This design was run with a modified .lib file in place of the original IHP SG13G2 PDK's. Gate delays, capacitances and power were changed (see the excerpt below), so these are not the results of the original IHP SG13G2. The PDK's .lef, .gds and wire RC files are unchanged.

File: src/rtl/seg7_scan_if.sv
// Scanned seven-segment bus plus the frame results recovered from it.
interface seg7_scan_if;
  logic [6:0]  seg7_7bit;
  logic [3:0]  seg7_an;
  logic        seg7_dp;
  logic [15:0] value;
  logic [3:0]  dp_mask;
  logic [3:0]  blank_mask;
  logic [3:0]  err_mask;
  logic        frame_valid;
  logic        frame_stb;
  logic        digit_err;
  logic        timeout;

  modport master (
    output seg7_7bit, seg7_an, seg7_dp,
    input  value, dp_mask, blank_mask, err_mask,
    input  frame_valid, frame_stb, digit_err, timeout
  );

  modport slave (
    input  seg7_7bit, seg7_an, seg7_dp,
    output value, dp_mask, blank_mask, err_mask,
    output frame_valid, frame_stb, digit_err, timeout
  );
endinterface

File: src/rtl/seg7_scan_capture.sv
// Decodes a multiplexed 4-digit seven-segment bus back into a 16-bit value,
// capturing each digit once it has been stable for SETTLE_CYCLES samples.
module seg7_scan_capture #(
  parameter int unsigned SETTLE_CYCLES = 4,
  parameter int unsigned FRAME_TIMEOUT = 1000000,
  parameter bit          SEG_ACT_HIGH  = 1'b1,
  parameter bit          AN_ACT_HIGH   = 1'b1
) (
  input  logic        clk,
  input  logic        rst,
  seg7_scan_if.slave  bus
);
  localparam int unsigned CNT_W  = $clog2(SETTLE_CYCLES + 1);
  localparam int unsigned IDLE_W = $clog2(FRAME_TIMEOUT + 1);
  localparam int unsigned SMP_W  = 12;

  typedef enum logic [1:0] {IDLE, SETTLING, HELD} state_t;

  state_t             state_q, state_d;
  logic [3:0]         an_q, an_d;
  logic [6:0]         seg_q, seg_d;
  logic               dp_q, dp_d;
  logic [SMP_W-1:0]   cmp_q, cmp_d;
  logic [CNT_W-1:0]   cnt_q, cnt_d;
  logic [IDLE_W-1:0]  idle_q, idle_d;
  logic [15:0]        stage_val_q, stage_val_d;
  logic [3:0]         stage_dp_q, stage_dp_d;
  logic [3:0]         stage_blank_q, stage_blank_d;
  logic [3:0]         stage_err_q, stage_err_d;
  logic [3:0]         seen_q, seen_d;
  logic [15:0]        value_q, value_d;
  logic [3:0]         dp_mask_q, dp_mask_d;
  logic [3:0]         blank_mask_q, blank_mask_d;
  logic [3:0]         err_mask_q, err_mask_d;
  logic               frame_valid_q, frame_valid_d;
  logic               frame_stb_q, frame_stb_d;
  logic               digit_err_q, digit_err_d;
  logic               timeout_q, timeout_d;

  logic [SMP_W-1:0]   sample;
  logic               sample_valid;
  logic               capture;
  logic               publish;
  logic [4:0]         decoded;
  logic               is_blank;
  logic               is_err;

  // Returns {known, nibble}; unknown patterns report nibble 0.
  function automatic logic [4:0] decode_seg(input logic [6:0] s);
    case (s)
      7'h3F: return 5'h10;
      7'h06: return 5'h11;
      7'h5B: return 5'h12;
      7'h4F: return 5'h13;
      7'h66: return 5'h14;
      7'h6D: return 5'h15;
      7'h7D: return 5'h16;
      7'h07: return 5'h17;
      7'h7F: return 5'h18;
      7'h6F: return 5'h19;
      7'h77: return 5'h1A;
      7'h7C: return 5'h1B;
      7'h39: return 5'h1C;
      7'h5E: return 5'h1D;
      7'h79: return 5'h1E;
      7'h71: return 5'h1F;
      default: return 5'h00;
    endcase
  endfunction

  // Input normalisation; the decimal point shares the segment polarity.
  always_comb begin
    an_d  = AN_ACT_HIGH  ? bus.seg7_an   : ~bus.seg7_an;
    seg_d = SEG_ACT_HIGH ? bus.seg7_7bit : ~bus.seg7_7bit;
    dp_d  = SEG_ACT_HIGH ? bus.seg7_dp   : ~bus.seg7_dp;
  end

  // Settle tracker: a digit must repeat identically before it is captured.
  always_comb begin
    sample       = {an_q, seg_q, dp_q};
    sample_valid = (an_q != 4'd0) && ((an_q & (an_q - 4'd1)) == 4'd0);
    state_d      = state_q;
    cmp_d        = cmp_q;
    cnt_d        = cnt_q;
    capture      = 1'b0;
    case (state_q)
      SETTLING: begin
        if (sample == cmp_q) begin
          cnt_d = cnt_q + CNT_W'(1);
          if (cnt_q + CNT_W'(1) == CNT_W'(SETTLE_CYCLES)) begin
            capture = 1'b1;
            state_d = HELD;
          end
        end else if (sample_valid) begin
          cmp_d = sample;
          cnt_d = CNT_W'(1);
        end else begin
          state_d = IDLE;
        end
      end
      HELD: begin
        if (sample != cmp_q) begin
          if (sample_valid) begin
            cmp_d   = sample;
            cnt_d   = CNT_W'(1);
            state_d = SETTLING;
          end else begin
            state_d = IDLE;
          end
        end
      end
      default: begin
        if (sample_valid) begin
          cmp_d   = sample;
          cnt_d   = CNT_W'(1);
          state_d = SETTLING;
        end
      end
    endcase
  end

  // Staging, frame publish and partial-frame timeout.
  always_comb begin
    decoded       = decode_seg(seg_q);
    is_blank      = (seg_q == 7'd0);
    is_err        = !decoded[4] && !is_blank;
    publish       = (seen_q == 4'hF);
    stage_val_d   = stage_val_q;
    stage_dp_d    = stage_dp_q;
    stage_blank_d = stage_blank_q;
    stage_err_d   = stage_err_q;
    seen_d        = publish ? 4'd0 : seen_q;
    value_d       = value_q;
    dp_mask_d     = dp_mask_q;
    blank_mask_d  = blank_mask_q;
    err_mask_d    = err_mask_q;
    frame_valid_d = frame_valid_q;
    frame_stb_d   = 1'b0;
    digit_err_d   = capture && is_err;
    timeout_d     = 1'b0;
    idle_d        = idle_q;

    if (publish) begin
      value_d       = stage_val_q;
      dp_mask_d     = stage_dp_q;
      blank_mask_d  = stage_blank_q;
      err_mask_d    = stage_err_q;
      frame_stb_d   = 1'b1;
      frame_valid_d = 1'b1;
    end

    if (capture) begin
      for (int i = 0; i < 4; i++) begin
        if (an_q[i]) begin
          stage_val_d[4*i +: 4] = decoded[3:0];
          stage_blank_d[i]      = is_blank;
          stage_err_d[i]        = is_err;
          stage_dp_d[i]         = dp_q;
          seen_d[i]             = 1'b1;
        end
      end
    end

    // Counter only runs while a partial frame is pending.
    if (capture) begin
      idle_d = '0;
    end else if (seen_q != 4'd0 && idle_q != IDLE_W'(FRAME_TIMEOUT)) begin
      idle_d = idle_q + IDLE_W'(1);
    end

    if (!capture && !publish && seen_q != 4'd0 &&
        idle_q + IDLE_W'(1) == IDLE_W'(FRAME_TIMEOUT)) begin
      seen_d        = 4'd0;
      frame_valid_d = 1'b0;
      timeout_d     = 1'b1;
    end
  end

  always_ff @(posedge clk or posedge rst) begin
    if (rst) begin
      state_q       <= IDLE;
      an_q          <= '0;
      seg_q         <= '0;
      dp_q          <= 1'b0;
      cmp_q         <= '0;
      cnt_q         <= '0;
      idle_q        <= '0;
      stage_val_q   <= '0;
      stage_dp_q    <= '0;
      stage_blank_q <= '0;
      stage_err_q   <= '0;
      seen_q        <= '0;
      value_q       <= '0;
      dp_mask_q     <= '0;
      blank_mask_q  <= '0;
      err_mask_q    <= '0;
      frame_valid_q <= 1'b0;
      frame_stb_q   <= 1'b0;
      digit_err_q   <= 1'b0;
      timeout_q     <= 1'b0;
    end else begin
      state_q       <= state_d;
      an_q          <= an_d;
      seg_q         <= seg_d;
      dp_q          <= dp_d;
      cmp_q         <= cmp_d;
      cnt_q         <= cnt_d;
      idle_q        <= idle_d;
      stage_val_q   <= stage_val_d;
      stage_dp_q    <= stage_dp_d;
      stage_blank_q <= stage_blank_d;
      stage_err_q   <= stage_err_d;
      seen_q        <= seen_d;
      value_q       <= value_d;
      dp_mask_q     <= dp_mask_d;
      blank_mask_q  <= blank_mask_d;
      err_mask_q    <= err_mask_d;
      frame_valid_q <= frame_valid_d;
      frame_stb_q   <= frame_stb_d;
      digit_err_q   <= digit_err_d;
      timeout_q     <= timeout_d;
    end
  end

  assign bus.value       = value_q;
  assign bus.dp_mask     = dp_mask_q;
  assign bus.blank_mask  = blank_mask_q;
  assign bus.err_mask    = err_mask_q;
  assign bus.frame_valid = frame_valid_q;
  assign bus.frame_stb   = frame_stb_q;
  assign bus.digit_err   = digit_err_q;
  assign bus.timeout     = timeout_q;
endmodule

File: src/flat_wrapper.sv
// flat-port wrapper written by rule: the top's interface ports become plain ports
module seg7_scan_capture_flat 
#(
  parameter int unsigned SETTLE_CYCLES = 4,
  parameter int unsigned FRAME_TIMEOUT = 1000000,
  parameter bit          SEG_ACT_HIGH  = 1'b1,
  parameter bit          AN_ACT_HIGH   = 1'b1
)
  (clk, rst, bus_seg7_7bit, bus_seg7_an, bus_seg7_dp, bus_value, bus_dp_mask, bus_blank_mask, bus_err_mask, bus_frame_valid, bus_frame_stb, bus_digit_err, bus_timeout);
  seg7_scan_if bus_i ();
  input  logic clk;
  input  logic rst;
  input wire logic [$bits(bus_i.seg7_7bit)-1:0] bus_seg7_7bit;
  input wire logic [$bits(bus_i.seg7_an)-1:0] bus_seg7_an;
  input wire logic [$bits(bus_i.seg7_dp)-1:0] bus_seg7_dp;
  output wire logic [$bits(bus_i.value)-1:0] bus_value;
  output wire logic [$bits(bus_i.dp_mask)-1:0] bus_dp_mask;
  output wire logic [$bits(bus_i.blank_mask)-1:0] bus_blank_mask;
  output wire logic [$bits(bus_i.err_mask)-1:0] bus_err_mask;
  output wire logic [$bits(bus_i.frame_valid)-1:0] bus_frame_valid;
  output wire logic [$bits(bus_i.frame_stb)-1:0] bus_frame_stb;
  output wire logic [$bits(bus_i.digit_err)-1:0] bus_digit_err;
  output wire logic [$bits(bus_i.timeout)-1:0] bus_timeout;
  assign bus_i.seg7_7bit = bus_seg7_7bit;
  assign bus_i.seg7_an = bus_seg7_an;
  assign bus_i.seg7_dp = bus_seg7_dp;
  assign bus_value = bus_i.value;
  assign bus_dp_mask = bus_i.dp_mask;
  assign bus_blank_mask = bus_i.blank_mask;
  assign bus_err_mask = bus_i.err_mask;
  assign bus_frame_valid = bus_i.frame_valid;
  assign bus_frame_stb = bus_i.frame_stb;
  assign bus_digit_err = bus_i.digit_err;
  assign bus_timeout = bus_i.timeout;
  seg7_scan_capture #(.SETTLE_CYCLES(SETTLE_CYCLES), .FRAME_TIMEOUT(FRAME_TIMEOUT), .SEG_ACT_HIGH(SEG_ACT_HIGH), .AN_ACT_HIGH(AN_ACT_HIGH)) u_core (.clk(clk), .rst(rst), .bus(bus_i));
endmodule
File: config.mk
export PLATFORM = ihp-sg13g2
export DESIGN_NAME = seg7_scan_capture_flat
export DESIGN_NICKNAME = d
export VERILOG_FILES = /design/src/rtl/seg7_scan_if.sv /design/src/rtl/seg7_scan_capture.sv /design/src/flat_wrapper.sv
export SDC_FILE = /design/constraint.sdc
export NUM_CORES = 1
export LEC_CHECK = 0
export ABC_CLOCK_PERIOD_IN_PS = 2700
export BUFFER_PORTS_ARGS = -buffer_cell sg13g2_buf_2
export CAP_MARGIN = 20
export CORE_MARGIN = 24
export CORE_UTILIZATION = 40
export DETAILED_ROUTE_END_ITERATION = 8
export GPL_TIMING_DRIVEN = 0
export LIB_FILES = /design/modified/sg13g2_stdcell_typ_1p20V_25C.lib
export PLACE_DENSITY = 0.68
export SLEW_MARGIN = 20
export SYNTH_ARGS = -nofsm -noshare
export SYNTH_HDL_FRONTEND = slang
export SYNTH_SLANG_ARGS = --single-unit
export TNS_END_PERCENT = 20
File: constraint.sdc
create_clock -name clk -period 2.7 [get_ports clk]
set_input_delay 0.54 -clock clk [delete_from_list [all_inputs] [get_ports clk]]
set_output_delay 0.54 -clock clk [all_outputs]
set_load 0.005 [all_outputs]
File: ihp-sg13g2_excerpts/config.mk
# Some lines of ihp-sg13g2/config.mk
# A value set with ?= is a default, which the design's own settings replace.
export DONT_USE_CELLS += \
sg13g2_lgcp_1 \
sg13g2_sighold \
sg13g2_slgcp_1 \
sg13g2_dfrbp_2
export MIN_ROUTING_LAYER    ?= Metal2
export MAX_ROUTING_LAYER    ?= Metal5
File: ihp-sg13g2_excerpts/tech.lef
# Some lines of ihp-sg13g2/lef/sg13g2_tech.lef
LAYER Metal1
  TYPE ROUTING ;
  DIRECTION HORIZONTAL ;
  PITCH 0.42 ;
  WIDTH 0.16 ;
END Metal1
LAYER Metal2
  TYPE ROUTING ;
  DIRECTION VERTICAL ;
  PITCH 0.48 ;
  WIDTH 0.20 ;
END Metal2
LAYER Metal3
  TYPE ROUTING ;
  DIRECTION HORIZONTAL ;
  PITCH 0.42 ;
  WIDTH 0.20 ;
END Metal3
LAYER Metal4
  TYPE ROUTING ;
  DIRECTION VERTICAL ;
  PITCH 0.48 ;
  WIDTH 0.20 ;
END Metal4
LAYER Metal5
  TYPE ROUTING ;
  DIRECTION HORIZONTAL ;
  PITCH 0.42 ;
  WIDTH 0.20 ;
END Metal5
# Some lines of ihp-sg13g2/lef/sg13g2_stdcell.lef
SITE CoreSite
  CLASS CORE ;
  SIZE 0.48 BY 3.78 ;
END CoreSite
File: ihp-sg13g2_excerpts/setRC.tcl
# Some lines of ihp-sg13g2/setRC.tcl
# kohm/um and pF/um, for estimates until the routed wires are extracted.
set_layer_rc -layer Metal2 -resistance 2.53519E-03 -capacitance 1.69121E-04
set_layer_rc -layer Metal3 -resistance 1.54329E-03 -capacitance 1.82832E-04
set_layer_rc -layer Metal4 -resistance 6.31424E-04 -capacitance 1.66454E-04
set_layer_rc -layer Metal5 -resistance 6.84051E-04 -capacitance 8.57431E-05
set_wire_rc -signal -resistance 2.07259E-03 -capacitance 1.73072E-04
set_wire_rc -clock -resistance 2.48603E-03 -capacitance 1.44812E-04
File: ihp-sg13g2_excerpts/modified/cells.lib
/* modified .lib (not the original values) */
/* An excerpt, not the whole library; the values are the modified ones that the flow read. It holds,
   for a selection of cell families, the type with the most instances after synthesis (run 1). Some
   cells of the worst setup path after synthesis (run 1) are included. Delay tables are given for
   some arcs of that path, cut to the rows and columns near its slews and loads. Where several
   tables fit an arc's edges, the slowest sets its delay; tables that set no delay on this path are
   left out. Further tables are examples, with their first few index points only. Everything else is
   left out. */
/* /design/modified/sg13g2_stdcell_typ_1p20V_25C.lib (modified) */
library (sg13g2_stdcell_typ_1p20V_25C) {
  delay_model : table_lookup;
  capacitive_load_unit (1,pf);
  leakage_power_unit : "1pW";
  time_unit : "1ns";
  voltage_unit : "1V";
  nom_voltage : 1.2;
  power_lut_template (POWER_7x7ds1) {
    variable_1 : input_transition_time;
    variable_2 : total_output_net_capacitance;
  }
  lu_table_template (TIMING_DELAY_7x7ds1) {
    variable_1 : input_net_transition;
    variable_2 : total_output_net_capacitance;
  }
  power_lut_template (passive_POWER_7x1ds1) {
    variable_1 : input_transition_time;
  }
  cell (sg13g2_a21o_1) {
    area : 12.7008;
    pin (X) {
      direction : "output";
      function : "((A1*A2)+B1)";
      timing () {
        related_pin : "A1";
        timing_sense : positive_unate;
        timing_type : combinational;
        when : "!B1";
        cell_rise (TIMING_DELAY_7x7ds1) {
          index_1 ("0.0186, 0.0966");
          index_2 ("0.001, 0.0234");
          values ( \
            "0.0888456, 0.166606", \
            "0.128307, 0.206205" \
          );
        }
      }
    }
    pin (A1) {
      direction : "input";
      capacitance : 0.00201101;
    }
    pin (A2) {
      direction : "input";
      capacitance : 0.00207743;
    }
    pin (B1) {
      direction : "input";
      capacitance : 0.00194741;
    }
  }
  cell (sg13g2_a21oi_1) {
    area : 9.072;
    cell_leakage_power : 139.662;
    pin (Y) {
      direction : "output";
      function : "!((A1*A2)+B1)";
    }
    pin (A1) {
      direction : "input";
      capacitance : 0.0022303;
    }
    pin (A2) {
      direction : "input";
      capacitance : 0.00225662;
    }
    pin (B1) {
      direction : "input";
      capacitance : 0.00212993;
    }
  }
  cell (sg13g2_and2_1) {
    area : 9.072;
    cell_leakage_power : 162.38;
    pin (X) {
      direction : "output";
      function : "(A*B)";
      timing () {
        related_pin : "A";
        timing_sense : positive_unate;
        timing_type : combinational;
        cell_rise (TIMING_DELAY_7x7ds1) {
          index_1 ("0.0186, 0.0966, 0.174");
          index_2 ("0.001, 0.0234, 0.039");
          values ( \
            "0.0649715, 0.13238, 0.175209", \
            "0.0965175, 0.16488, 0.207635", \
            "0.117219, 0.186391, 0.229367" \
          );
        }
      }
    }
    pin (A) {
      direction : "input";
      capacitance : 0.00231373;
    }
    pin (B) {
      direction : "input";
      capacitance : 0.00230787;
    }
  }
  cell (sg13g2_buf_1) {
    area : 7.2576;
    cell_leakage_power : 159.96;
    pin (X) {
      direction : "output";
      function : "A";
    }
    pin (A) {
      direction : "input";
      capacitance : 0.00212759;
    }
  }
  cell (sg13g2_buf_2) {
    area : 9.072;
    pin (X) {
      direction : "output";
      function : "A";
      timing () {
        related_pin : "A";
        timing_sense : positive_unate;
        timing_type : combinational;
        cell_rise (TIMING_DELAY_7x7ds1) {
          index_1 ("0.0186, 0.0966, 0.174");
          index_2 ("0.001, 0.0468, 0.078");
          values ( \
            "0.0420512, 0.0946515, 0.127475", \
            "0.0701313, 0.123542, 0.15633", \
            "0.0882998, 0.142822, 0.17566" \
          );
        }
      }
    }
    pin (A) {
      direction : "input";
      capacitance : 0.0024621;
    }
  }
  cell (sg13g2_dfrbpq_1) {
    area : 48.9888;
    cell_leakage_power : 862.772;
    pin (Q) {
      direction : "output";
      function : "IQ";
      timing () {
        related_pin : "CLK";
        timing_sense : non_unate;
        timing_type : rising_edge;
        cell_rise (TIMING_DELAY_7x7ds1) {
          index_1 ("0.0186, 0.0966");
          index_2 ("0.001, 0.0234");
          values ( \
            "0.200079, 0.283592", \
            "0.24817, 0.332419" \
          );
        }
      }
    }
    pin (CLK) {
      direction : "input";
      capacitance : 0.00207726;
      internal_power () {
        rise_power (passive_POWER_7x1ds1) {
          index_1 ("0.0186, 0.0966");
          values ( \
            "0.00983165, 0.00948784" \
          );
        }
      }
    }
    pin (D) {
      direction : "input";
      capacitance : 0.00106471;
    }
    pin (RESET_B) {
      direction : "input";
      capacitance : 0.00381499;
    }
    ff (IQ,IQN) {
      clear : "RESET_B'";
      clocked_on : "CLK";
      next_state : "D";
    }
  }
  cell (sg13g2_inv_1) {
    area : 5.4432;
    cell_leakage_power : 70.5636;
    pin (Y) {
      direction : "output";
      function : "!(A)";
      timing () {
        related_pin : "A";
        timing_sense : negative_unate;
        timing_type : combinational;
        cell_rise (TIMING_DELAY_7x7ds1) {
          index_1 ("0.0186, 0.0966, 0.174");
          index_2 ("0.001, 0.0234, 0.039");
          values ( \
            "0.0162461, 0.0670686, 0.101228", \
            "0.0314684, 0.100629, 0.13615", \
            "0.0390728, 0.127214, 0.166877" \
          );
        }
      }
    }
    pin (A) {
      direction : "input";
      capacitance : 0.00249468;
    }
  }
  cell (sg13g2_mux2_1) {
    area : 18.144;
    cell_leakage_power : 448.337;
    pin (X) {
      direction : "output";
      function : "(!S*A0)+(S*A1)";
      timing () {
        related_pin : "S";
        timing_sense : negative_unate;
        timing_type : combinational;
        when : "(A0 * !A1)";
        cell_fall (TIMING_DELAY_7x7ds1) {
          index_1 ("0.0186, 0.0966");
          index_2 ("0.001, 0.0234");
          values ( \
            "0.0942528, 0.139185", \
            "0.116955, 0.161838" \
          );
        }
      }
      internal_power () {
        related_pin : "S";
        rise_power (POWER_7x7ds1) {
          index_1 ("0.0186, 0.0966");
          index_2 ("0.001, 0.0234");
          values ( \
            "0.00571837, 0.00595814", \
            "0.00566082, 0.00588844" \
          );
        }
      }
    }
    pin (A0) {
      direction : "input";
      capacitance : 0.00233566;
    }
    pin (A1) {
      direction : "input";
      capacitance : 0.00242307;
    }
    pin (S) {
      direction : "input";
      capacitance : 0.00424226;
    }
  }
  cell (sg13g2_nand2_1) {
    area : 7.2576;
    cell_leakage_power : 150.304;
    pin (Y) {
      direction : "output";
      function : "!(A*B)";
    }
    pin (A) {
      direction : "input";
      capacitance : 0.00291479;
    }
    pin (B) {
      direction : "input";
      capacitance : 0.0030079;
    }
  }
  cell (sg13g2_nand4_1) {
    area : 10.8864;
    pin (Y) {
      direction : "output";
      function : "!(A*B*C*D)";
      timing () {
        related_pin : "D";
        timing_sense : negative_unate;
        timing_type : combinational;
        cell_fall (TIMING_DELAY_7x7ds1) {
          index_1 ("0.0186, 0.0966, 0.174");
          index_2 ("0.001, 0.0234");
          values ( \
            "0.0821267, 0.258281", \
            "0.107706, 0.287085", \
            "0.125235, 0.310302" \
          );
        }
      }
    }
    pin (A) {
      direction : "input";
      capacitance : 0.00289974;
    }
    pin (B) {
      direction : "input";
      capacitance : 0.00304044;
    }
    pin (C) {
      direction : "input";
      capacitance : 0.00305936;
    }
    pin (D) {
      direction : "input";
      capacitance : 0.00302933;
    }
  }
  cell (sg13g2_nor2_1) {
    area : 7.2576;
    cell_leakage_power : 74.6312;
    pin (Y) {
      direction : "output";
      function : "!(A+B)";
    }
    pin (A) {
      direction : "input";
      capacitance : 0.00218929;
    }
    pin (B) {
      direction : "input";
      capacitance : 0.00210172;
    }
  }
  cell (sg13g2_nor3_2) {
    area : 16.3296;
    pin (Y) {
      direction : "output";
      function : "!(A+B+C)";
      timing () {
        related_pin : "B";
        timing_sense : negative_unate;
        timing_type : combinational;
        cell_rise (TIMING_DELAY_7x7ds1) {
          index_1 ("0.0186, 0.0966, 0.174");
          index_2 ("0.001, 0.0468");
          values ( \
            "0.0433473, 0.180495", \
            "0.0597932, 0.199987", \
            "0.0695493, 0.217532" \
          );
        }
      }
    }
    pin (A) {
      direction : "input";
      capacitance : 0.00414698;
    }
    pin (B) {
      direction : "input";
      capacitance : 0.0041413;
    }
    pin (C) {
      direction : "input";
      capacitance : 0.00401173;
    }
  }
  cell (sg13g2_o21ai_1) {
    area : 9.072;
    cell_leakage_power : 138.038;
    pin (Y) {
      direction : "output";
      function : "!((A1+A2)*B1)";
      timing () {
        related_pin : "A1";
        timing_sense : negative_unate;
        timing_type : combinational;
        cell_rise (TIMING_DELAY_7x7ds1) {
          index_1 ("0.0186, 0.0966, 0.174");
          index_2 ("0.001, 0.0234, 0.039");
          values ( \
            "0.070852, 0.237045, 0.350843", \
            "0.101069, 0.271394, 0.385492", \
            "0.120717, 0.300791, 0.415307" \
          );
        }
      }
    }
    pin (A1) {
      direction : "input";
      capacitance : 0.00246123;
    }
    pin (A2) {
      direction : "input";
      capacitance : 0.00243864;
    }
    pin (B1) {
      direction : "input";
      capacitance : 0.00234303;
    }
  }
  cell (sg13g2_or2_1) {
    area : 9.072;
    cell_leakage_power : 120.64;
    pin (X) {
      direction : "output";
      function : "(A+B)";
      timing () {
        related_pin : "A";
        timing_sense : positive_unate;
        timing_type : combinational;
        cell_rise (TIMING_DELAY_7x7ds1) {
          index_1 ("0.0186, 0.0966");
          index_2 ("0.001, 0.0234, 0.039");
          values ( \
            "0.0512937, 0.11133, 0.150854", \
            "0.0851127, 0.145625, 0.185198" \
          );
        }
      }
    }
    pin (A) {
      direction : "input";
      capacitance : 0.00237;
    }
    pin (B) {
      direction : "input";
      capacitance : 0.00220524;
    }
  }
  cell (sg13g2_xnor2_1) {
    area : 14.5152;
    cell_leakage_power : 173.343;
    pin (Y) {
      direction : "output";
      function : "!(A^B)";
      timing () {
        related_pin : "A";
        timing_sense : positive_unate;
        timing_type : combinational;
        when : "B";
        cell_rise (TIMING_DELAY_7x7ds1) {
          index_1 ("0.0186, 0.0966");
          index_2 ("0.001, 0.0234");
          values ( \
            "0.0692786, 0.133858", \
            "0.0987145, 0.164229" \
          );
        }
      }
      internal_power () {
        related_pin : "B";
        rise_power (POWER_7x7ds1) {
          index_1 ("0.0186, 0.0966");
          index_2 ("0.001, 0.0234");
          values ( \
            "0.00604554, 0.00602042", \
            "0.00578928, 0.00590909" \
          );
        }
      }
    }
    pin (A) {
      direction : "input";
      capacitance : 0.00410391;
    }
    pin (B) {
      direction : "input";
      capacitance : 0.00371447;
    }
  }
}
The following results are with the modified .lib, not the original.
=== Cells and area after synthesis (run 1), for the excerpt's cell types ===
{| class="wikitable"
|+ Instances and area
! cell !! number !! area of all instances (µm²)
|-
| dfrbpq_1 || 113 || 5535.7
|-
| mux2_1 || 53 || 961.6
|-
| nand2_1 || 38 || 275.8
|-
| nor2_1 || 34 || 246.8
|-
| xnor2_1 || 29 || 420.9
|-
| o21ai_1 || 29 || 263.1
|-
| buf_1 || 18 || 130.6
|-
| inv_1 || 16 || 87.1
|-
| nand4_1 || 9 || 98.0
|-
| a21oi_1 || 7 || 63.5
|-
| and2_1 || 7 || 63.5
|-
| or2_1 || 7 || 63.5
|-
| buf_2 || 5 || 45.4
|-
| a21o_1 || 3 || 38.1
|-
| nor3_2 || 1 || 16.3
|-
| other types (17) || 80 || 905.2
|-
| all cells || 449 || 9215.1
|}

=== Worst setup path after synthesis (run 1), arc by arc ===
No wires, ideal clock.

* Path type: flip-flop to flip-flop
* Launch clock arrival: 0.0000 ns

{| class="wikitable"
|+ Arcs
! cell !! arc !! transitions !! input slew (ns) !! load (pF) !! arc delay (ns) !! output arrival (ns)
|-
| dfrbpq_1 || CLK -> Q || rise -> rise || 0.0000 || 0.0160 || 0.2444 || 0.2444
|-
| xnor2_1 || A -> Y || rise -> rise || 0.0956 || 0.0032 || 0.1046 || 0.3490
|-
| nand4_1 || D -> Y || rise -> fall || 0.0597 || 0.0063 || 0.1378 || 0.4868
|-
| nor3_2 || B -> Y || fall -> rise || 0.1097 || 0.0140 || 0.1017 || 0.5884
|-
| a21o_1 || A1 -> X || rise -> rise || 0.0894 || 0.0025 || 0.1299 || 0.7183
|-
| buf_2 || A -> X || rise -> rise || 0.0308 || 0.0202 || 0.0685 || 0.7868
|-
| buf_2 || A -> X || rise -> rise || 0.0395 || 0.0428 || 0.0978 || 0.8846
|-
| mux2_1 || S -> X || rise -> fall || 0.0724 || 0.0011 || 0.1100 || 0.9946
|}

* Arrival: 0.9946 ns
* Required time: 2.5488 ns
* Setup slack: 1.5542 ns

The following results are with the modified .lib, not the original.
==> flow_summary_export.csv, run 1 <==
group,metric,value,unit
placed_design,dp_cells,534,
floorplanning,initial_core_util,0.4121,
route,wl_metal4,489,um
clocking,htree_num_levels,5,
synthesis,synth_top_area_share,0.6007,
critical_path,cp-end-kind,"flip-flop",
cells_and_area,diodes,0,
sta,slew_violations,0,
critical_path,critical_path_class,"flip-flop to flip-flop",
route,dr_wl_metal3,7.335,mm
critical_path,path_buf_inv,4,
clocking,cts_buffers,49,
sta,maxSlewHeadroom,0.8831,
synthesis,syn_nets,463,
critical_path,crit_required,2770,ps
critical_path,path_common_cell,"buf_1",
synthesis,yosysSeqAreaShare,0.6007,
placed_design,dp_hpwl,12.16,mm
route,drt_iter0_drc,160,
synthesis,synth_area,9215,um^2
critical_path,worstPathMaxFanout,8,
cells_and_area,instances_no_fill,598,
floorplanning,tap_cells,0,
synthesis,syn_avg_cell_area,20.52,um^2
global_route,grt_max_degree,17,
synthesis,synthTopCellsByArea,"dfrbpq_1 (60%), mux2_1 (10%), xnor2_1 (4.6%)",
placed_design,io_buffers,45,
sta,setup_tns,0,ps
sta,setup_viol,0,
status,status,"finished, violations left",
sta,hold_violations,0,
synthesis,synth_flop_cell,"dfrbpq_1",
route,ant_nets,0,
synthesis,ys_ff_latch,113,
cells_and_area,drive_gt1_frac,0.1890,
cells_and_area,final_core_util,0.5155,
sta,max_slew.worst_pin.slew,293.2,ps
route,drc,0,
pwr,p_leak,1235,nW
route,wire_per_inst,28.06,um
synthesis,synth_top_area_cell,"dfrbpq_1",
cells_and_area,fill_cells,1185,
floorplanning,num_rows,39,
route,vias,3729,
cells_and_area,syn_to_final_growth,25.08,%
clocking,cts-resized-gates,0,
sta,finalClockSkew,14.68,ps
floorplanning,design.die.area,39910,um^2
floorplanning,core-area,22360,um^2
synthesis,yosysWarnings,1,
global_route,grt_overflow,0,
status,violations,"max-fanout violations",
route,viasPerCell,6.236,
clocking,postCtsSetupBuffers,0,
synthesis,postSynthCellCount,449,
synthesis,synth_cell_type_count,32,
placed_design,gp_congestion,0.4780,
route,drt-pass1-iter-count,4,
global_route,grt_pass1_wl,26.80,mm
clocking,clk_latency,260,ps
critical_path,slowest_stage,"dfrbpq_1",
critical_path,worstPathCellList,"xnor2_1 > nand4_1 > nor4_1 > buf_2 > buf_1 > nand3_1 > buf_4 > buf_1 > o21ai_1",
sta,rsz0062_at_grt,"no",
clocking,cts_sinks,113,
global_route,first_global_vias,3945,
critical_path,arrival,1760,ps
cells_and_area,nets,599,
hold_path,hold_path_class,"flip-flop to flip-flop",
floorplanning,die_x,199.8,um
sta,fmax,0.5933,GHz
global_route,antenna_found_initial,0,
global_route,grt_usage,0.05865,
floorplanning,io_pins,46,
sta,drv_fanout,1,
pwr,powerDensity,381.1,nW/um^2
job,max_cap_viol_count,0,
critical_path,crit_path_max_incr_delay,310,ps
route,highest_layer,"Metal4",
clocking,clk_pin_slew,20,ps
route,drt-total-wl,16.78,mm
floorplanning,dieHeight,199.8,um
critical_path,cp_top_family,"simple AND/OR/NAND/NOR gates",
clocking,root_buffer,"buf_8",
pwr,peakVddDrop,8.895,mV
clocking,hold_buffers,0,
clocking,tritoncts,"built",
sta,period_minus_slack,1685,ps
clocking,clock_path_buffers,3,
sta,period_share,0.6243,
critical_path,cp-start-kind,"flip-flop",
route,wl_metal2,8.953,mm
cells in the mapped netlist, drive strengths merged (5+ instances only):
master,count
a21oi,12
a22oi,5
and2,7
buf,28
dfrbpq,113
inv,16
mux2,53
nand2,38
nand2b,6
nand3,16
nand4,9
nor2,35
nor2b,6
nor3,12
nor4,11
o21ai,29
or2,7
xnor2,29
xor2,5
worst paths after layout:
check / from / end / slack, ps / depth (start not counted)
min reg2reg: u_core.stage_blank_q[1] / u_core.bus.blank_mask[1] / 330 / 1
max: u_core.dp_q / u_core.stage_val_q[3] / 1010 / 9
max in group asynchronous: rst / u_core.bus.value[4] / 1580 / 6
max reg2reg: u_core.dp_q / u_core.stage_val_q[3] / 1010 / 9
min in group asynchronous: rst / u_core.state_q[1] / 620 / 3
min: u_core.stage_blank_q[1] / u_core.bus.blank_mask[1] / 330 / 1
power breakdown:
part	switching [W]	internal (W)
registers	0.0000199	0.00207
logic	0.0000673	0.0000504
clock network	0.000615	0.00157
through the flow:
| stage | hold slack [ps] | power, W | setup slack, ps | instance area [um^2] |
|---|---|---|---|---|
| 6_report | 329.5 | 0.004393 | 1015 | 11530 |
| 5_1_grt | 317.8 | 0.004513 | 849.6 | 11530 |
| 4_1_cts | 328.9 | 0.004403 | 971.1 | 11530 |
| 3_5_place_dp | 323.7 | 0.002214 | 993.8 | 9914 |
| 3_3_place_gp | 325.0 | 0.002205 | 2.847 | 9624 |
| 2_1_floorplan | 314.0 | 0.002172 | 665.2 | 9215 |
per-layer routing:
layer	GRT usage	vias to the layer above
Metal1	-	1917
Metal2	0.1488	1726
Metal3	0.09138	86
Metal4	0.0007806	0
Metal5	0	-
placed cells by master (no fill, tap or decap), types with 9 or more instances in the layout:
cell type    n
nor4_1       9
xnor2_1     29
buf_16      16
nand4_1      9
buf_8       34
mux2_1      53
o21ai_1     29
nor3_1      11
inv_1       16
buf_1       73
nand3_1     16
nor2_1      34
nand2_1     38
dfrbpq_1   113
buf_2       50
logic make-up (layout without fill, tap and decap cells):
kind of cell | after synthesis | count (layout) | share of synthesized area
and+or+nand+nor | 155 | 155 | 0.1490
AOI/OAI and AO/OA | 50 | 50 | 0.05491
muxes | 53 | 53 | 0.1044
xor gates and xnor gates | 34 | 34 | 0.05355
DFF | 113 | 113 | 0.6007
buffers and inverters | 44 | 193 | 0.03741
worst reg2reg max path: stages, from the launching register on:
cell	delay (ps)
dfrbpq_1	310
xnor2_1	130
nand4_1	210
nor4_1	130
buf_2	80
buf_1	110
nand3_1	170
buf_4	100
buf_1	130
o21ai_1	140
state kept, by name, indices dropped and copies added, names as in the netlist, 4 cells and up:
signal and cells:
u_core.stage_err_q 4, u_core.bus.blank_mask 4, u_core.seen_q 4, u_core.cmp_q 12, u_core.idle_q 20, u_core.bus.dp_mask 4
u_core.stage_dp_q 4, u_core.stage_blank_q 4, u_core.bus.value 16, u_core.an_q 4, u_core.bus.err_mask 4, u_core.stage_val_q 16
u_core.seg_q 7
final cells by class:
class	count	area [um^2]	area share
multi-input cells	292	3335	0.2893
clock buffers	64	1613	0.1399
repair buffers	85	698.5	0.06060
flip-flops and latches	113	5536	0.4802
inverters	16	87.09	0.007555
plain buffers	28	257.6	0.02235
Power figures use the tool's default switching activity.
==> inputs of run 2 (changes only) <==
--- a/config.mk
+++ b/config.mk
@@ -5,7 +5,7 @@
 export SDC_FILE = /design/constraint.sdc
 export NUM_CORES = 1
 export LEC_CHECK = 0
-export ABC_CLOCK_PERIOD_IN_PS = 2700
+export ABC_CLOCK_PERIOD_IN_PS = 1600
 export BUFFER_PORTS_ARGS = -buffer_cell sg13g2_buf_2
 export CAP_MARGIN = 20
 export CORE_MARGIN = 24
==> constraint.sdc (replaced) <==
create_clock -name clk -period 1.6 [get_ports clk]
set_input_delay 0.32 -clock clk [delete_from_list [all_inputs] [get_ports clk]]
set_output_delay 0.32 -clock clk [all_outputs]
set_load 0.005 [all_outputs]
The following results are with the modified .lib, not the original.
==> run 2 against run 1 <==
  * The flow still finishes with violations (max-fanout violations)
  * Combinational power rose by 70%
  * Largest cell class unchanged
  * Via count rose by 1.0%
  * Sequential power rose by 68%
==> flow_summary_export.csv, run 2 (same netlist as run 1, synthesis figures left out) <==
group,metric,value,unit
floorplanning,initial_core_util,0.4121,
sta,drv_fanout,1,
placed_design,dp_cells,534,
clocking,cts_buffers,49,
hold_path,hold_start,"bus_seg7_7bit[0]",
critical_path,cp-end-kind,"flip-flop",
floorplanning,dieHeight,199.8,um
sta,period_share,0.9183,
sta,fmax,0.6806,GHz
floorplanning,num_rows,39,
global_route,antenna_found_initial,0,
status,violations,"max-fanout violations",
pwr,internal_power,0.006230,W
sta,slew_violations,0,
cells_and_area,mostFrequentLayoutCells,"dfrbpq_1 (110), buf_1 (74), buf_2 (58)",
global_route,grt_max_degree,17,
critical_path,critical_path_class,"flip-flop to flip-flop",
clocking,hold_buffers,0,
placed_design,io_buffers,45,
job,max_cap_viol_count,0,
route,wire_per_inst,27.56,um
pwr,switchingPower,0.001213,W
status,status,"finished, violations left",
critical_path,crit_required,1670,ps
cells_and_area,largest_reg_flops,20,
clocking,cts_sinks,113,
clocking,root_buffer,"buf_8",
pwr,p_seq_frac,0.473,
route,vias,3767,
pwr,pwr-share-comb,0.027,
route,drt_iter0_drc,206,
global_route,grt_usage,0.05855,
hold_path,hold_path_class,"input pin to flip-flop",
floorplanning,die_x,199.8,um
sta,hold_violations,0,
route,viasPerCell,6.206,
clocking,clock_path_buffers,3,
pwr,clkPwrFrac,0.500,
global_route,grt_overflow,0,
sta,rsz0062_at_grt,"no",
sta,maxSlewHeadroom,0.8850,
global_route,first_global_vias,3954,
critical_path,arrival,1540,ps
clocking,clk_latency,250,ps
critical_path,worstPathMaxFanout,8,
placed_design,dp_hpwl,12.10,mm
cells_and_area,drive_gt1_frac,0.2059,
global_route,grt_pass1_wl,26.92,mm
cells_and_area,final_area,11610,um^2
floorplanning,tap_cells,0,
route,drt-pass1-iter-count,4,
placed_design,gp_congestion,0.4745,
cells_and_area,fill_cells,1161,
placed_design,placed_area,9916,um^2
pwr,p_leak,1232,nW
route,drc,0,
clocking,clk_pin_slew,20,ps
sta,setup_viol,0,
sta,finalClockSkew,5.387,ps
clocking,htree_num_levels,5,
critical_path,crit_start,"u_core.an_q[2]",
cells_and_area,final_common_cell,"dfrbpq_1",
clocking,tritoncts,"built",
cells_and_area,top_register,"u_core.idle_q",
cells_and_area,instances_no_fill,607,
critical_path,cp-start-kind,"flip-flop",
sta,max_slew.worst_pin.slew,288.4,ps
route,ant_nets,0,
pwr,peakVddDrop,8.421,mV
cells_and_area,diodes,0,
pwr,swShare,0.1629,
route,drt-total-wl,16.73,mm
cells_and_area,final_core_util,0.5194,
floorplanning,io_pins,46,
pwr,powerDensity,641.0,nW/um^2
sta,period_minus_slack,1469,ps
cells_and_area,nets,608,
sta,holdWs,152.2,ps
floorplanning,design.die.area,39910,um^2
critical_path,rr_startpoint,"u_core.an_q[2]",
floorplanning,core-area,22360,um^2
cells_and_area,syn_to_final_growth,26.03,%
## run 2: changes by cell type in the layout (fill, tap and decap cells not counted)
cell and delta:
dfrbpq_2 +3, buf_1 +1, buf_2 +8, dfrbpq_1 -3, inv_2 +1, inv_1 -1
## run 2: final timing paths
kind                            depth (start not counted)                     end  slack (ps)
worst max-delay path                                   10  u_core.stage_val_q[11]         130
worst min-delay path                                    1         u_core.seg_q[0]         150
worst max register to register                         10  u_core.stage_val_q[11]         130
worst min register to register                          1    u_core.bus.value[14]         330
max in group asynchronous                               6        u_core.cmp_q[11]         690
min in group asynchronous                               4       u_core.state_q[1]         530
## run 2: cell type report
type / instances / area, um^2 / share of cell area
plain buffers: 28 / 257.6 / 0.02218
flip-flops and latches: 113 / 5541 / 0.4771
clock buffers: 64 / 1613 / 0.1389
inverters: 16 / 88.91 / 0.007655
multi-input cells: 292 / 3335 / 0.2871
repair buffers: 94 / 778.4 / 0.06702
## run 2: layer usage
metal	up-vias	global-route usage	routed length, um
Metal2	1752	0.1466	8919
Metal4	0	0	376
Metal3	80	0.09330	7431
Metal5	-	0	0
Metal1	1935	-	-
## run 2: what timing repair did
item | in CTS | in global routing
setup endpoints to repair | 25 | 41
gates resized for setup | 1 | 6
setup buffers | 4 | 5
pin swaps | 3 | 2
## run 2: worst max-delay path, cell delays in order, from the launching register on
cell	delay, ps
dfrbpq_1	300
xnor2_1	130
nand4_1	150
nor4_1	120
buf_2	80
buf_2	90
nand3_1	90
buf_2	80
buf_4	60
buf_2	90
o21ai_1	110
## run 2: through the flow
| stage | setup WS [ps] | power (W) | setup TNS [ps] |
|---|---|---|---|
| 6_report | 130.8 | 0.007445 | 0 |
| 5_1_grt | 23.42 | 0.007660 | 0 |
| 2_1_floorplan | 408.5 | 0.003660 | 0 |
| 3_5_place_dp | -97.41 | 0.003736 | -1320 |
| 4_1_cts | 8.918 | 0.007477 | 0 |
| 3_3_place_gp | -6.268 | 0.003712 | -53.56 |
## run 2: power by group through the flow
stage               registers (W)  clock network [W]  logic (W)
finish                    0.00352            0.00372   0.000201
detailed placement        0.00354                  0   0.000196
floorplan                 0.00353                  0   0.000131
global placement          0.00354                  0   0.000172
CTS                       0.00352            0.00375   0.000203
global route              0.00353            0.00390   0.000227
==> inputs of run 3 (changes only) <==
--- a/config.mk
+++ b/config.mk
@@ -8,12 +8,12 @@
 export ABC_CLOCK_PERIOD_IN_PS = 1600
 export BUFFER_PORTS_ARGS = -buffer_cell sg13g2_buf_2
 export CAP_MARGIN = 20
-export CORE_MARGIN = 24
 export CORE_UTILIZATION = 40
 export DETAILED_ROUTE_END_ITERATION = 8
 export GPL_TIMING_DRIVEN = 0
 export LIB_FILES = /design/modified/sg13g2_stdcell_typ_1p20V_25C.lib
 export PLACE_DENSITY = 0.68
+export SETUP_SLACK_MARGIN = 0.1
 export SLEW_MARGIN = 20
 export SYNTH_ARGS = -nofsm -noshare
 export SYNTH_HDL_FRONTEND = slang
The following results are with the modified .lib, not the original.
==> run 3 against run 2 <==
  * The flow still finishes with violations (max-fanout violations)
  * Combinational power up 3%
  * Die area down 13%
  * Core utilization up 0.47 points
  * Clock skew about the same
  * Total power down 0.28%
  * Hold slack worse by 0.61 ps
  * Highest routed layer is now Metal5
  * Global-route usage up 0.83 points
  * Maximum frequency up 4.8%
  * Register-to-register slack better by 70 ps
  * Final cell count up 0.99%
  * Clock power about the same
  * Count of clock-buffer cells in the layout unchanged
==> flow_summary_export.csv, run 3 (same netlist as run 1, synthesis figures left out) <==
group,metric,value,unit
status,status,"finished, violations left",
status,violations,"max-fanout violations",
sta,hold_violations,0,
critical_path,arrival,1470,ps
route,drc,0,
global_route,antenna_found_initial,0,
placed_design,io_buffers,45,
sta,worst_slack,197.6,ps
cells_and_area,drive_gt1_frac,0.2137,
clocking,cts_buffers,49,
floorplanning,tap_cells,0,
critical_path,worstPathCellList,"xnor2_1 > nand4_1 > nor4_2 > buf_2 > buf_4 > nand3_1 > buf_4 > buf_2 > o21ai_1",
placed_design,post-place-ws,-124.6,ps
critical_path,critical_path_class,"flip-flop to flip-flop",
clocking,clk_latency,250,ps
critical_path,path_buf_inv,4,
sta,finalClockSkew,5.794,ps
route,viasPerCell,6.127,
clocking,cts_sinks,113,
placed_design,gp_congestion,0.4774,
floorplanning,die_x,186.8,um
route,drt-total-wl,16.46,mm
route,vias,3756,
cells_and_area,mostFrequentLayoutCells,"dfrbpq_1 (105), buf_1 (80), buf_2 (57)",
global_route,first_global_vias,3983,
global_route,grt-busiest-layer,"Metal2",
clocking,htree_num_levels,5,
global_route,grt_use_metal3,0.1025,
floorplanning,initial_core_util,0.4134,
sta,period_share,0.8765,
pwr,peakVddDrop,12.37,mV
sta,fmax,0.7131,GHz
floorplanning,design.die.area,34890,um^2
route,wire_per_inst,26.85,um
global_route,grt_usage,0.06686,
cells_and_area,syn_to_final_growth,26.78,%
floorplanning,dieHeight,186.8,um
sta,drv_fanout,1,
sta,maxSlewHeadroom,0.8964,
clocking,clk_pin_slew,20,ps
cells_and_area,largest_reg_flops,20,
cells_and_area,final_common_cell,"dfrbpq_1",
route,drt_iter0_drc,151,
cells_and_area,final_area,11680,um^2
job,max_cap_viol_count,0,
placed_design,placed_area,9908,um^2
critical_path,crit_path_max_incr_delay,270,ps
cells_and_area,nets,614,
floorplanning,core-area,22290,um^2
floorplanning,io_pins,46,
route,drt-pass1-iter-count,4,
sta,period_minus_slack,1402,ps
sta,max_slew.worst_pin.slew,259.8,ps
critical_path,slowest_stage,"dfrbpq_2",
sta,setup_viol,0,
cells_and_area,fill_cells,1229,
clocking,clock_path_buffers,3,
floorplanning,num_rows,39,
global_route,use_metal2,0.1721,
sta,setup_tns,0,ps
cells_and_area,final_core_util,0.5241,
critical_path,cp_top_family,"simple AND/OR/NAND/NOR gates",
global_route,grt_overflow,0,
global_route,globalRoutemetal4Util,0,
cells_and_area,diodes,0,
global_route,grt_pass1_wl,26.45,mm
clocking,hold_buffers,0,
sta,slew_violations,0,
pwr,p_leak,1198,nW
placed_design,dp_hpwl,11.85,mm
critical_path,worstPathMaxFanout,8,
sta,rsz0062_at_grt,"yes",
critical_path,crit_required,1670,ps
cells_and_area,top_register,"u_core.idle_q",
clocking,root_buffer,"buf_8",
pwr,powerDensity,635.4,nW/um^2
clocking,tritoncts,"built",
route,dr_wl_metal3,7.062,mm
route,wl_metal2,9.078,mm
critical_path,cp-end-kind,"flip-flop",
route,wl_metal4,312,um
critical_path,cp-start-kind,"flip-flop",
global_route,grt_max_degree,17,
hold_path,hold_path_class,"input pin to flip-flop",
route,ant_nets,0,
## run 3: changes by cell type in the layout (fill, tap and decap cells not counted), sizes merged
cell and delta:
buf +6
## run 3: per-layer routing
layer / vias up / part of all wire
Metal1: 1947 / -
Metal5: - / 0.00036
Metal3: 98 / 0.43
Metal2: 1709 / 0.55
Metal4: 2 / 0.019
## run 3: worst reg2reg max path, stage by stage, from the launching register on
cell and delay, ps:
dfrbpq_2 270, xnor2_1 110, nand4_1 170, nor4_2 120, buf_2 80, buf_4 80, nand3_1 120, buf_4 90
buf_2 90, o21ai_1 110
## run 3: repair_timing
| item | in CTS | in global routing |
|---|---|---|
| setup endpoints to repair | 56 | 49 |
| pin swaps | 5 | 7 |
| setup buffers | 7 | 9 |
| gates resized for setup | 6 | 10 |
## run 3: area by class of cell
cell class | instances | area [um^2] | area share
sequential | 113 | 5550 | 0.4751
clock buffer | 64 | 1613 | 0.1381
timing repair buffer | 100 | 827.4 | 0.07082
inverter | 16 | 88.91 | 0.007610
multi-input combinational | 292 | 3346 | 0.2864
buffer | 28 | 257.6 | 0.02205
## run 3: final timing paths
| check | slack, ps | from | cells after the start | end |
|---|---|---|---|---|
| setup reg to reg | 200 | u_core.an_q[2] | 9 | u_core.stage_val_q[7] |
| min in group asynchronous | 500 | rst | 4 | u_core.an_q[3] |
| hold reg to reg | 330 | u_core.stage_val_q[14] | 1 | u_core.bus.value[14] |
| max in group asynchronous | 800 | rst | 6 | u_core.idle_q[18] |
| setup / recovery | 200 | u_core.an_q[2] | 9 | u_core.stage_val_q[7] |
| hold / removal | 150 | bus_seg7_an[3] | 1 | u_core.an_q[3] |
## run 3: report_power, final
part	total, W	internal [W]	switching [W]
combinational	0.000207	0.0000902	0.000117
sequential	0.00353	0.00349	0.0000330
clock	0.00369	0.00265	0.00104
## run 3: metrics by stage
stage / hold slack, ps / total power [W] / instances
after floorplan: 314.0 / 0.003660 / 449
after global placement: 325.4 / 0.003711 / 494
after detailed placement: 324.8 / 0.003734 / 533
after CTS: 136.3 / 0.007449 / 604
after global routing: 126.3 / 0.007651 / 613
final: 151.6 / 0.007424 / 613
